`config.mk`:
```
export PLATFORM = asap7
export DESIGN_NAME = serial_pattern_tx
export DESIGN_NICKNAME = d
export VERILOG_FILES = /design/src/rtl/seq_link_pkg.sv /design/src/rtl/serial_pattern_tx_shift.sv /design/src/rtl/serial_pattern_tx.sv
export SDC_FILE = /design/constraint.sdc
export NUM_CORES = 1
export LEC_CHECK = 0
export BUFFER_PORTS_ARGS = -buffer_cell BUFx4_ASAP7_75t_R
export CORE_UTILIZATION = 61
export CORNER = TC
export CTS_BUF_LIST = BUFx16f_ASAP7_75t_R
export DETAILED_ROUTE_END_ITERATION = 6
export PLACE_DENSITY = 0.85
export SLEW_MARGIN = 20
export SYNTH_ARGS = -nofsm -noshare
export SYNTH_HDL_FRONTEND = slang
export SYNTH_SLANG_ARGS = --single-unit
```
`constraint.sdc`:
```
# times in ps, capacitances in fF
create_clock -name clk -period 580 [get_ports clk]
set_input_delay 29 -clock clk [delete_from_list [all_inputs] [get_ports clk]]
set_output_delay 29 -clock clk [all_outputs]
set_load 2 [all_outputs]
```
`src/rtl/seq_link_pkg.sv`:
```
// Shared types and constants for the serial sequence link (pattern transmitter and detector side).
package seq_link_pkg;

   typedef enum logic [1:0] {
      IDLE  = 2'd0,
      SHIFT = 2'd1,
      GAP   = 2'd2,
      DONE  = 2'd3
   } tx_state_t;

   localparam logic IDLE_LVL_DEFAULT = 1'b0;

endpackage

```
`src/rtl/serial_pattern_tx_shift.sv`:
```
// pat_shift_reg: latches the pattern, shifts it out MSB-first and tracks the bit index of the frame.
// With PATTX_PARITY_EN defined the frame gains a trailing even-parity bit.
module pat_shift_reg #(
   parameter int PAT_W = 4
) (
   input  logic             clk,
   input  logic             reset,
   input  logic             load,
   input  logic             reload,
   input  logic             shift,
   input  logic [PAT_W-1:0] pattern_in,
   output logic             bit_out,
   output logic             first_bit,
   output logic             last_bit
);

   localparam int IDX_W = $clog2(PAT_W + 1);

   logic [PAT_W-1:0] pat_lat;
   logic [PAT_W-1:0] sr;
   logic [IDX_W-1:0] idx;

   always_ff @(posedge clk or posedge reset) begin
      if (reset) begin
         pat_lat <= '0;
         sr      <= '0;
         idx     <= '0;
      end else if (load) begin
         pat_lat <= pattern_in;
         sr      <= pattern_in;
         idx     <= '0;
      end else if (reload) begin
         sr      <= pat_lat;
         idx     <= '0;
      end else if (shift) begin
         sr      <= {sr[PAT_W-2:0], 1'b0};
         idx     <= idx + IDX_W'(1);
      end
   end

   assign first_bit = (idx == '0);

`ifdef PATTX_PARITY_EN
   // index PAT_W is the parity slot that follows the last data bit
   assign bit_out  = (idx == IDX_W'(PAT_W)) ? ^pat_lat : sr[PAT_W-1];
   assign last_bit = (idx == IDX_W'(PAT_W));
`else
   assign bit_out  = sr[PAT_W-1];
   assign last_bit = (idx == IDX_W'(PAT_W - 1));
`endif

endmodule

```
`src/rtl/serial_pattern_tx.sv`:
```
// Serial pattern transmitter: repeats a latched pattern MSB-first with idle gaps, then pulses done.
// Optional PATTX_PARITY_EN appends an even-parity bit to every frame.
//
// state | meaning
// IDLE  | waiting for start; ready asserted once the previous done has cleared
// SHIFT | one frame bit per cycle (data bits, then parity when enabled)
// GAP   | GAP_CYC idle-level cycles between repetitions
// DONE  | single cycle after the last frame; produces the done pulse
module serial_pattern_tx
   import seq_link_pkg::*;
#(
   parameter int   PAT_W    = 4,
   parameter int   CNT_W    = 4,
   parameter int   GAP_CYC  = 2,
   parameter logic IDLE_LVL = IDLE_LVL_DEFAULT
) (
   input  logic             clk,
   input  logic             reset,
   input  logic             start,
   input  logic [PAT_W-1:0] pattern_in,
   input  logic [CNT_W-1:0] repeat_cnt,
   output logic             ready,
   output logic             out,
   output logic             out_valid,
   output logic             frame_start,
   output logic             done
);

   localparam int GAP_W = (GAP_CYC > 1) ? $clog2(GAP_CYC) : 1;

   tx_state_t        state, state_nxt;
   logic [CNT_W-1:0] reps_left;
   logic [GAP_W-1:0] gap_cnt;
   logic             accept;
   logic             sr_load, sr_reload, sr_shift;
   logic             bit_out, first_bit, last_bit;
   logic             ready_q, out_q, out_valid_q, frame_start_q, done_q;

   // ready_q can only be high while the FSM sits in IDLE, so it alone qualifies start
   assign accept = start & ready_q;

   pat_shift_reg #(.PAT_W(PAT_W)) u_shift (
      .clk        (clk),
      .reset      (reset),
      .load       (sr_load),
      .reload     (sr_reload),
      .shift      (sr_shift),
      .pattern_in (pattern_in),
      .bit_out    (bit_out),
      .first_bit  (first_bit),
      .last_bit   (last_bit)
   );

   always_ff @(posedge clk or posedge reset) begin
      if (reset) state <= IDLE;
      else       state <= state_nxt;
   end

   always_comb begin
      state_nxt = state;
      sr_load   = 1'b0;
      sr_reload = 1'b0;
      sr_shift  = 1'b0;
      case (state)
         IDLE: begin
            if (accept) begin
               state_nxt = SHIFT;
               sr_load   = 1'b1;
            end
         end
         SHIFT: begin
            if (last_bit) begin
               sr_reload = 1'b1;
               if (reps_left > CNT_W'(1)) state_nxt = (GAP_CYC == 0) ? SHIFT : GAP;
               else                       state_nxt = DONE;
            end else begin
               sr_shift = 1'b1;
            end
         end
         GAP: begin
            if (gap_cnt == '0) state_nxt = SHIFT;
         end
         DONE: state_nxt = IDLE;
         default: state_nxt = IDLE;
      endcase
   end

   always_ff @(posedge clk or posedge reset) begin
      if (reset) begin
         reps_left <= '0;
         gap_cnt   <= '0;
      end else begin
         if (accept)
            reps_left <= (repeat_cnt == '0) ? CNT_W'(1) : repeat_cnt;
         else if (state == SHIFT && last_bit && reps_left > CNT_W'(1))
            reps_left <= reps_left - CNT_W'(1);

         if (state == SHIFT && last_bit)
            gap_cnt <= (GAP_CYC > 0) ? GAP_W'(GAP_CYC - 1) : '0;
         else if (state == GAP && gap_cnt != '0)
            gap_cnt <= gap_cnt - GAP_W'(1);
      end
   end

   // outputs are registered from the current state, so they trail it by one cycle
   always_ff @(posedge clk or posedge reset) begin
      if (reset) begin
         ready_q       <= 1'b1;
         out_q         <= IDLE_LVL;
         out_valid_q   <= 1'b0;
         frame_start_q <= 1'b0;
         done_q        <= 1'b0;
      end else begin
         ready_q       <= (state == IDLE) && !accept;
         out_q         <= (state == SHIFT) ? bit_out : IDLE_LVL;
         out_valid_q   <= (state == SHIFT);
         frame_start_q <= (state == SHIFT) && first_bit;
         done_q        <= (state == DONE);
      end
   end

   assign ready       = ready_q;
   assign out         = out_q;
   assign out_valid   = out_valid_q;
   assign frame_start = frame_start_q;
   assign done        = done_q;

endmodule
```
==> Yosys cells after proc, flatten, opt, wreduce, memory -nomap -nowiden <==
Cells that the tools add are included.
{ "classes": {"addsub": 3, "n_lt_le_gt_ge": 1, "eq_ne": 7, "mux": 23, "n_bitwise": 1, "n_reduce_logical": 13} }
{ "op_table": {"columns": ["op", "n"], "rows": [
  ["two-way mux 4 bit", 6],
  ["two-way mux 1 bit", 10],
  ["two-way mux 3 bit", 3],
  ["one-hot mux 2 bit (4 select lines)", 1],
  ["two-way mux 2 bit", 3],
  ["!= test 2 bit, second input constant", 3],
  ["logical AND 1 bit", 5],
  ["== test 2 bit, second input constant", 2],
  ["> comparator 4 x 1 -> 1 bit, second input constant", 1],
  ["logical NOT 4 bit", 1],
  ["nonzero test 2 bit", 2],
  ["subtractor 4 x 1 -> 4 bit, second input constant", 1],
  ["adder 3 x 1 -> 3 bit, second input constant", 1],
  ["== test 3 x 2 -> 1 bit, second input constant", 1],
  ["logical NOT 3 bit", 1],
  ["AND reduction 3 bit", 1],
  ["nonzero test 3 bit", 1],
  ["== test 2 x 1 -> 1 bit, second input constant", 1],
  ["logical NOT 2 bit", 1],
  ["bitwise AND 1 bit", 1],
  ["logical NOT 1 bit", 1],
  ["subtractor 1 bit, second input constant", 1]
]} }
{ "word_totals": {"regBits": 23, "elab_cells": 59} }

==> Longest topological paths before layout <==
Gate-level depths: netlist of run 1.
{ "depth": {"ltp_word": 6, "depth_mapped": 5, "mapped_depth_nobuf": 5} }

==> By module <==
From an unflattened synthesis of run 1, not the netlist that was laid out.
{ "unflattened": {"cells_unflattened": 127, "area_unflattened_um2": 17.715} }
{ "by_module_without_submodules": {"columns": ["module", "instances", "cells_each", "area_each_um2"], "rows": [
  ["pat_shift_reg", 1, 64, 8.894],
  ["serial_pattern_tx", 1, 63, 8.821]
]} }

==> Worst setup path after synthesis of run 1 <==
Ideal clock, no wire load.
{ "synth_path": {"kind": "register -> register", "from": "reg state[0]", "to": "reg u_shift.sr[3]", "arrival_time_ps": 215.4, "required_ps": 558.5, "path_slack_ps": 343.1, "path_stages_with_launch": 6, "path_buffers": 1, "cell_sequence": "DFFASRHQNx1 > NAND2x1 > OR3x1 > BUFx3 > AND2x2 > AO221x1"} }
{ "synth_via": {"elab_chain_len": 4, "word_cells_on_any_way": 8} }
{ "synth_lines": {"columns": ["item", "line_no", "source"], "rows": [
  ["start, declared", "serial_pattern_tx.sv:31", "tx_state_t state, state_nxt;"],
  ["start signal, assigned", "serial_pattern_tx.sv:56", "else state <= state_nxt;"],
  ["== test 2 x 1 -> 1 bit", "serial_pattern_tx.sv:64", "case (state)"],
  ["two-way mux 1 bit", "serial_pattern_tx.sv:64", null],
  ["two-way mux 4 bit", "serial_pattern_tx_shift.sv:32", "end else if (reload) begin"],
  ["two-way mux 4 bit", "serial_pattern_tx_shift.sv:28", "end else if (load) begin"],
  ["end signal, assigned", "serial_pattern_tx_shift.sv:30", "sr <= pattern_in;"],
  ["end signal, assigned", "serial_pattern_tx_shift.sv:33", "sr <= pat_lat;"],
  ["end signal, assigned", "serial_pattern_tx_shift.sv:36", "sr <= {sr[PAT_W-2:0], 1'b0};"],
  ["end, declared", "serial_pattern_tx_shift.sv:20", "logic [PAT_W-1:0] sr;"]
]} }
Parallel ways exist; a longest one is shown, timed or not.
A chain may end at the register's enable or synchronous reset.

==> Worst setup path after layout of run 1 <==
{ "layout_path": {"from": "reg state[1]", "to": "reg u_shift.sr[3]"} }
The elaborated chain is that of the path after synthesis.

==> impl_results.md, run 1 <==
- Post-cts sizing count: 0
- CTS max path bufs: 2
- ANT cells: 0
- Routed WL per cell: 1.599 um
- Port Buffers: 15
- RSZ-0062 raised after global routing: false
- First DRT Iteration DRCs: 42
- Vias: 1,155
- CTS buffer count: 3
- Cells after Synth: between 100 and 150
- Die W: 7.256 um
- Placed Cells: 183
- Crit-path max FO: 13
- Worst hold path type: in -> reg
- Height of the chip: 7.256 um
- Antenna viol nets, final: 0
- Crit path kind: reg -> reg
- Synth top area cells: DFFASRHQNx1 52%, NAND2x1 4.7%, INVx1 3.6%
- Most frequent cells in the layout: 23 x DFFASRHQNx1, 23 x TIEHIx1, 15 x INVx1, 15 x BUFx4, 9 x NAND2x1
- Total power draw: 0.2516 mW
- Final period utilization: 47.67%
- Async SR Flop Fraction: 100.0%
- Power Density: 11,850 nW/um2
- Register area share after synthesis: between 50% and 60%
- CP arrival: 294 ps
- Routability cong.: 0.5080
- Slew Viols, Final: 0
- LEAKAGE: 13.40 nW
- Die Footprint: 52.65 um2
- Crit start category: flip-flop
- Period minus WS final: between 200 and 300 ps
- FMAX: 3.617 GHz
- Mapped Area: roughly 17 um2
- Setup Skew: roughly 1.7 ps
- Clk slew on worst S/H paths: 10 ps
- Starting Density: 63.38%
- H-tree Lvls: 1
- Post-CTS Setup Bufs: 0
- Hold_buf cts: 0
- #FFs+latches synth: 23
- CTS root buf: BUFx16f
- Layout Area Growth over Synthesis: 25.96%
- Req. time, crit path: 598 ps
- Share of cells above drive strength 1: 21.48%
- CP Capture Type: flip-flop
- Synth cell types: 30
- Share of the synthesized area in the top cell type: 51.73%
- Synth Flop Type: DFFASRHQNx1
- Worst-margin pin slew: 187.2 ps
- TNS Setup: 0 ps
- Final cell count without fillers: around 190
- Vias/cell: 6.176
- Final HPWL DP: 232.6 um
- Drt drc: 0
- CTS tree: done
- Relative slew slack: 41.50%
- Latest clock arrival within the worst-skew pair: 36 ps
- Gr usage total: 7.573%
- Yosys top cell by area: DFFASRHQNx1
- Routed WL: 299 um
- Overflow after GRT: 0
- Final hold violations: 0
- Wire length of the first global-routing pass: 495 um
- Core box area: 26.59 um2
- Peak supply drop: 5972 uV
- Yosys warns: 1
- Status: finished clean
- CTS Sinks: 23
- Largest net degree at the start of global routing: 24
- DRT Pass-1 Iters: 3
- Ports: 16
- Final net count: 161
- Vias in the first global route: between 1,000 and 1,500
- Synth Area per Inst: between 0.15 and 0.2 um2
- Max Cap Viol: 0
- Setup violations, final: 0
- Row Count: 19
==> stage by stage <==
step / hold slack [ps] / utilization, % / setup slack [ps] / cell area, um2
6_report: 21.12 / 79.82 / 303.5 / 21.23
5_1_grt: 20.44 / 79.82 / 294.6 / 21.23
4_1_cts: 20.70 / 79.82 / 306.2 / 21.23
3_5_place_dp: 58.11 / 76.04 / 306.8 / 20.22
3_3_place_gp: 58.81 / 76.04 / 311.9 / 20.22
2_1_floorplan: 32.42 / - / 343.1 / 17.82
==> kinds of logic after synthesis <==
group / count (synthesis) / synth area share (%)
buffers and inverters: 21 / 6.574
and+or+nand+nor: 42 / 23.62
other: 1 / 0.2595
xor gates and xnor gates: 1 / 0.9516
AOI/OAI and AO/OA: 23 / 16.87
DFF: 23 / 51.73
==> state kept, by name, indices dropped and copies added (netlist names) <==
register,cells
done,1
frame_start,1
gap_cnt,1
out,1
out_valid,1
ready,1
reps_left,4
state,2
u_shift.idx,3
u_shift.pat_lat,4
u_shift.sr,4
==> path summary, 6_finish.rpt <==
path | start | endpoint | slack (ps) | cells after the start
worst max-delay path | state[1]$_DFFE_PP0P_ | u_shift.sr[3]$_DFFE_PP0P_ | 304 | 4
worst min-delay path | repeat_cnt[3] | reps_left[3]$_DFFE_PP0P_ | 21 | 3
worst max register to register | state[1]$_DFFE_PP0P_ | u_shift.sr[3]$_DFFE_PP0P_ | 304 | 4
worst min register to register | u_shift.pat_lat[2]$_DFFE_PP0P_ | u_shift.pat_lat[2]$_DFFE_PP0P_ | 58 | 1
max in group asynchronous | reset | ready$_DFF_PP1_ | 456 | 2
min in group asynchronous | reset | reps_left[2]$_DFFE_PP0P_ | 44 | 2
==> critical path, stage by stage, from the launching register on <==
cell,delay [ps]
DFFASRHQNx1,98
NAND2x1,34
OR3x1,56
AND2x2,41
AO221x1,27
==> final cells by class <==
class | instances | area, um2
Sequential cell | 23 | 8.719
Multi-Input combinational cell | 66 | 6.984
Fill cell | 123 | 5.365
Timing Repair Buffer | 15 | 1.531
Tap cell | 38 | 1.108
Tie cell | 23 | 1.006
Clock buffer | 3 | 0.9623
Inverter | 18 | 0.8748
Clock inverter | 1 | 0.04374
==> cell usage after synthesis, types with 2 or more instances <==
master / instances
AND2x2: 2
BUFx2: 2
OR3x1: 6
NAND2x1: 9
AOI21x1: 3
OA21x2: 3
AO221x1: 2
INVx2: 3
OAI21x1: 2
AND4x1: 5
AND3x1: 5
AND5x1: 4
AO21x1: 6
DFFASRHQNx1: 23
OR2x2: 2
INVx1: 14
NOR2x1: 6
AOI221x1: 2
==> report_power, final <==
group / internal [mW] / switching [mW] / total [mW]
clock: 0.0361 / 0.0162 / 0.0524
combinational: 0.0468 / 0.0486 / 0.0954
sequential: 0.0787 / 0.0251 / 0.104
==> per-layer routing <==
metal  GRT usage, %  up-vias  wire [um]
M5            3.405        0         13
M7                0        -          0
M3            14.61       62        151
M6                0        0          0
M4            2.031       13         28
M1                -      439          -
M2            17.34      641        106
Note: power is estimated with default switching activity, not from simulation.
==> run 2: changes to the inputs <==
--- a/config.mk
+++ b/config.mk
@@ -6,11 +6,11 @@
 export NUM_CORES = 1
 export LEC_CHECK = 0
 export BUFFER_PORTS_ARGS = -buffer_cell BUFx4_ASAP7_75t_R
-export CORE_UTILIZATION = 61
+export CORE_UTILIZATION = 51
 export CORNER = TC
 export CTS_BUF_LIST = BUFx16f_ASAP7_75t_R
 export DETAILED_ROUTE_END_ITERATION = 6
-export PLACE_DENSITY = 0.85
+export PLACE_DENSITY = 0.76
 export SLEW_MARGIN = 20
 export SYNTH_ARGS = -nofsm -noshare
 export SYNTH_HDL_FRONTEND = slang
==> constraint.sdc (replaced) <==
# times in ps, capacitances in fF
create_clock -name clk -period 250 [get_ports clk]
set_input_delay 12.5 -clock clk [delete_from_list [all_inputs] [get_ports clk]]
set_output_delay 12.5 -clock clk [all_outputs]
set_load 2 [all_outputs]
==> run 2 against run 1 <==
Net effect: largest cell class unchanged; combinational power grew to 2.9 times the previous value; count of clock-buffer cells in the layout is the same; global-route usage shrank 0.93 points; largest power group is now combinational cells.
==> impl_results.md, run 2 (synthesis results as in run 1) <==
- Status: finished clean
- Post-DP Area: 21.21 um2
- Vias in the first global route: 1,092
- Crit start category: flip-flop
- Latest clock arrival within the worst-skew pair: 37 ps
- Ports: 16
- Reg2Reg Depth: 4
- Drt drc: 0
- Worst Path Buf+Inv: 1
- CP arrival: 266 ps
- Port Buffers: 15
- Flop2flop setup slack: 14 ps
- CTS Sinks: 23
- H-tree Lvls: 1
- TNS Setup: 0 ps
- Period minus WS final: between 200 and 250 ps
- Post-CTS Setup Bufs: 0
- Post-cts sizing count: 0
- CP Capture Type: flip-flop
- Relative slew slack: 78.33%
- Layout Area Growth over Synthesis: 33.65%
- Total power draw: 0.6263 mW
- CP Cell Sequence: INVx2, OR5x1, OR4x1, OA211x2
- Max Cap Viol: 0
- Overflow after GRT: 0
- Routability cong.: 0.4874
- Final core utilization: between 70 and 80%
- CTS max path bufs: 2
- Vias/cell: ~6
- Worst hold path type: in -> reg
- Hold-critical path depth: 3
- Starting Density: 55.05%
- LEAKAGE: about 16 nW
- Req. time, crit path: 280 ps
- Slew Viols, Final: 0
- CP top delay family: simple AND/OR/NAND/NOR gates
- Peak supply drop: 17,520 uV
- Core box area: 30.62 um2
- Worst-margin pin slew: 69.34 ps
- CTS buffer count: 3
- Crit-path max FO: 7
- Height of the chip: between 7 and 8 um
- Vias: 1,212
- Routed WL: 302 um
- Setup Skew: 1.700 ps
- ANT cells: 0
- Crit path kind: reg -> reg
- Hold_ws: 4.293 ps
- First DRT Iteration DRCs: 33
- DRT Pass-1 Iters: 2
- CTS tree: done
- Antenna viol nets, final: 0
- Setup violations, final: 0
- Power Density: 27,800 nW/um2
- Placed Cells: about 200
- Crit-path slowest cell: DFFASRHQNx1
- Gr usage total: 6.643%
- Footprint of the multi-input gates: 6.984 um2
- RSZ-0062 raised after global routing: false
- Worst hold path endpoint: reps_left[3]$_DFFE_PP0P_
- Final hold violations: 0
- FMAX: 4.233 GHz
- Seq. cell area: 8.719 um2
- Largest net degree at the start of global routing: 24
- Largest registers: reps_left x4, u_shift.pat_lat x4, u_shift.sr x4
- Routed WL per cell: 1.502 um
- Wire length of the first global-routing pass: ~500 um
- Final period utilization: 94.49%
- Final instance area: 22.53 um2
- Place WS: 6.048 ps
- Crit-path max cell delay: just under 80 ps
- Filler cells: 141
- Die Footprint: 60.03 um2
- Most frequent cells in the layout: 23 x DFFASRHQNx1, 23 x TIEHIx1, 15 x BUFx4
- Clk slew on worst S/H paths: 11 ps
- Worst R2R End: reps_left[2]$_DFFE_PP0P_
- Hold path startpoint: repeat_cnt[3]
- Final setup margin: 13.78 ps
- Reg2reg start: u_shift.idx[2]$_DFFE_PP0P_
- CTS root buf: BUFx16f
- Share of cells above drive strength 1: approximately 28%
- Final HPWL DP: between 200 and 250 um
- Hold_buf cts: 0
- Final net count: roughly 170
- Row Count: 20
- Final cell count without fillers: 201
- Die W: between 7 and 8 um
run 2: worst register-to-register path: stages (launching register included):
cell	delay (ps)
DFFASRHQNx1	79
INVx2	15
OR5x1	60
OR4x1	40
OA211x2	35
run 2: routing by layer:
metal / vias up / global-route usage [%] / wire [um]
M1: 463 / - / -
M2: 656 / 14.79 / 112
M3: 76 / 13.31 / 150
M4: 17 / 1.892 / 26
M5: 0 / 2.575 / 12
M6: 0 / 0 / 0
M7: - / 0 / 0
run 2: how the worst max path moves through the flow:
stage                                    start                   endpoint  slack (ps)  depth (start not counted)
CTS                       state[1]$_DFFE_PP0P_  u_shift.sr[3]$_DFFE_PP0P_           5                          5
global route        u_shift.idx[2]$_DFFE_PP0P_   reps_left[2]$_DFFE_PP0P_           9                          4
floorplan                 state[0]$_DFFE_PP0P_  u_shift.sr[3]$_DFFE_PP0P_          13                          5
global placement          state[0]$_DFFE_PP0P_  u_shift.sr[1]$_DFFE_PP0P_          11                          5
detailed placement        state[1]$_DFFE_PP0P_  u_shift.sr[3]$_DFFE_PP0P_           6                          5
finish              u_shift.idx[2]$_DFFE_PP0P_   reps_left[2]$_DFFE_PP0P_          14                          4
run 2: area by class of cell:
type / instances / share of cell area (%)
Inverter: 18 / 3.883
Clock inverter: 1 / 0.2589
Tap cell: 40 / 5.178
Multi-Input combinational cell: 66 / 31.00
Clock buffer: 3 / 4.272
Tie cell: 23 / 4.466
Timing Repair Buffer: 27 / 12.23
Sequential cell: 23 / 38.71
run 2: power breakdown:
group	internal (mW)	total (mW)	switching, mW
clock network	0.0842	0.124	0.0395
logic	0.141	0.281	0.140
registers	0.182	0.222	0.0395
total	0.407	0.626	0.219
==> run 3: changes to the inputs <==
--- a/config.mk
+++ b/config.mk
@@ -6,12 +6,14 @@
 export NUM_CORES = 1
 export LEC_CHECK = 0
 export BUFFER_PORTS_ARGS = -buffer_cell BUFx4_ASAP7_75t_R
-export CORE_UTILIZATION = 51
+export CORE_UTILIZATION = 52
 export CORNER = TC
 export CTS_BUF_LIST = BUFx16f_ASAP7_75t_R
 export DETAILED_ROUTE_END_ITERATION = 6
-export PLACE_DENSITY = 0.76
+export PLACE_DENSITY = 0.77
 export SLEW_MARGIN = 20
 export SYNTH_ARGS = -nofsm -noshare
 export SYNTH_HDL_FRONTEND = slang
+export SYNTH_HIERARCHICAL = 1
+export SYNTH_MINIMUM_KEEP_SIZE = 0
 export SYNTH_SLANG_ARGS = --single-unit
==> run 3 against run 2 <==
Net effect: the flow now finishes with violations (negative setup slack); sequential power about the same; count of clock-buffer cells in the layout unchanged; non-clock buffer count up 3; utilization down 2.0 points; critical endpoint is now u_shift/sr[0]$_DFFE_PP0P_.
==> impl_results.md, run 3 <==
- Die Footprint: slightly above 60 um2
- Yosys warns: 33
- Peak supply drop: about 19,000 uV
- Clk slew on worst S/H paths: 11 ps
- CTS buffer count: 3
- Slew Viols, Final: 0
- Drt drc: 0
- Layout Area Growth over Synthesis: 32.34%
- Vias/cell: around 5.7
- Req. time, crit path: 270 ps
- Final hold violations: 0
- Setup Skew: between 1.5 and 2 ps
- Cells after Synth: approximately 130
- Placed Cells: roughly 210
- ANT cells: 0
- Register area share after synthesis: 49.22%
- Failing checks: negative setup slack
- Share of cells above drive strength 1: 38.42%
- Final cell count without fillers: roughly 220
- Post-DP Area: 22.15 um2
- CP Capture Type: flip-flop
- Largest registers: reps_left x4, u_shift/pat_lat x4, u_shift/sr x4
- Crit path kind: reg -> reg
- Synth cell types: 27
- Status: finished, violations left
- Vias: 1,241
- Place WS: -1.918 ps
- Wire length of the first global-routing pass: 535 um
- First DRT Iteration DRCs: 14
- Largest net degree at the start of global routing: 14
- M3 wire len: 168 um
- DRT Pass-1 Iters: 2
- #FFs+latches synth: 23
- Routed WL: around 310 um
- Starting Density: approximately 54%
- CTS Sinks: 23
- Power Density: 29,640 nW/um2
- LEAKAGE: 16.95 nW
- Ports: 16
- Final setup margin: -0.4350 ps
- Max Cap Viol: 0
- Wire length on M4: 26 um
- Worst-margin pin slew: 102.1 ps
- Antenna viol nets, final: 0
- Die W: 7.836 um
- Worst hold path type: in -> async
- Async SR Flop Fraction: 100.0%
- Final period utilization: 100.2%
- Core box area: 32.76 um2
- CTS tree: done
- FMAX: around 4 GHz
- Vias in the first global route: around 1,200
- Mapped Area: roughly 18 um2
- RSZ-0062 raised after global routing: true
- Top-count cell post-synth: INVx1
- Synth Area per Inst: 0.1395 um2
- CP arrival: around 270 ps
- Relative slew slack: 68.09%
- Share of the synthesized area in the top cell type: 49.22%
- Hold_buf cts: 0
- H-tree Lvls: 1
- Row Count: 21
- Period minus WS final: roughly 250 ps
- Crit-path max FO: 9
- Leading cell types by count after synthesis: 26 x INVx1, 23 x DFFASRHQNx1, 11 x AND3x1, 11 x OA21x2, 9 x NAND2x1
- Gr usage total: under 10%
- CTS max path bufs: 2
- Port Buffers: 15
- Height of the chip: ~7.8 um
- WL M2: around 110 um
- Final HPWL DP: 235 um
- Latest clock arrival within the worst-skew pair: 36 ps
- CTS root buf: BUFx16f
- Synth top area cells: DFFASRHQNx1 49%, INVx1 6.4%, OA21x2 6.3%
- Synth Flop Type: DFFASRHQNx1
- Setup violations, final: 1
- Final instance area: 23.44 um2
- Overflow after GRT: 0
- Routed WL per cell: between 1 and 1.5 um
- Crit start category: flip-flop
- Hold_ws: 6.216 ps
- Most frequent cells in the layout: 23 x INVx1, 23 x DFFASRHQNx1, 23 x TIEHIx1
- Yosys top cell by area: DFFASRHQNx1
- Final net count: 189
- Routability cong.: 0.4760
[run 3: cell count changes in the layout (fill, tap and decap cells not counted), moves of 4 or more]
cell    change
AND4x1      -5
AND5x1      -4
OA21x2      +8
BUFx3       +5
INVx1       +9
AND3x1      +5
[run 3: cell type report]
| type | instances | area, um2 |
|---|---|---|
| clock inverter | 1 | 0.05832 |
| multi-input combinational | 71 | 7.392 |
| tie | 23 | 1.006 |
| sequential | 23 | 8.719 |
| inverter | 26 | 1.181 |
| clock buffer | 3 | 0.9623 |
| fill | 167 | 9.317 |
| tap | 42 | 1.225 |
| timing repair buffer | 30 | 2.901 |
[run 3: per-layer routing]
metal,vias to the layer above,part of all wire [%],track usage [%]
M7,-,0,0
M4,8,8.5,1.667
M3,74,55,15.05
M6,0,0,0
M5,0,1.3,1.441
M1,489,-,-
M2,670,35,14.79
[run 3: power breakdown]
group / switching, mW / internal [mW]
clock network: 0.0403 / 0.0842
registers: 0.0341 / 0.185
logic: 0.154 / 0.198
total: 0.228 / 0.467
[run 3: kinds of logic (layout without fill, tap and decap cells)]
| kind of cell | Yosys count | count (layout) | share of synthesized area [%] |
|---|---|---|---|
| xor+xnor | 2 | 2 | 1.811 |
| buf+inv | 31 | 60 | 9.218 |
| compound gates | 27 | 27 | 17.86 |
| flops | 23 | 23 | 49.22 |
| other cells | 2 | 23 | 0.4938 |
| simple gates | 42 | 42 | 21.40 |
[run 3: repair_timing]
item / CTS / global route
setup endpoints to repair: 3 / 6
setup buffers: 2 / 1
resized for setup: 0 / 1
pin swaps: 1 / 2
[run 3: critical path, stage by stage, from the launching register on]
cell and delay [ps]:
DFFASRHQNx1 63, NOR2x1 18, AND2x2 27, INVx2 12
AND3x4 35, OR4x2 46, INVx2 9, AO31x2 22
[run 3: path summary, 6_finish.rpt]
| path | slack (ps) | start | to | depth (start not counted) |
|---|---|---|---|---|
| setup / recovery | -0.4 | u_shift/idx[0]$_DFFE_PP0P_ | u_shift/sr[0]$_DFFE_PP0P_ | 7 |
| hold / removal | 6 | reset | u_shift/idx[0]$_DFFE_PP0P_ | 2 |
| setup reg to reg | -0.4 | u_shift/idx[0]$_DFFE_PP0P_ | u_shift/sr[0]$_DFFE_PP0P_ | 7 |
| hold reg to reg | 69 | u_shift/sr[3]$_DFFE_PP0P_ | out$_DFF_PP0_ | 2 |
| max in group asynchronous | 193 | reset | ready$_DFF_PP1_ | 2 |
| min in group clk | 9 | repeat_cnt[3] | reps_left[3]$_DFFE_PP0P_ | 2 |
[run 3: metrics by stage]
step	TNS, ps	utilization [%]	power, mW
2_1_floorplan	-112.0	-	0.4889
3_3_place_gp	0	67.60	0.5522
3_5_place_dp	-2.703	67.60	0.5591
4_1_cts	-0.1215	71.25	0.6917
5_1_grt	-24.73	71.56	0.7171
6_report	-0.4350	71.56	0.6949
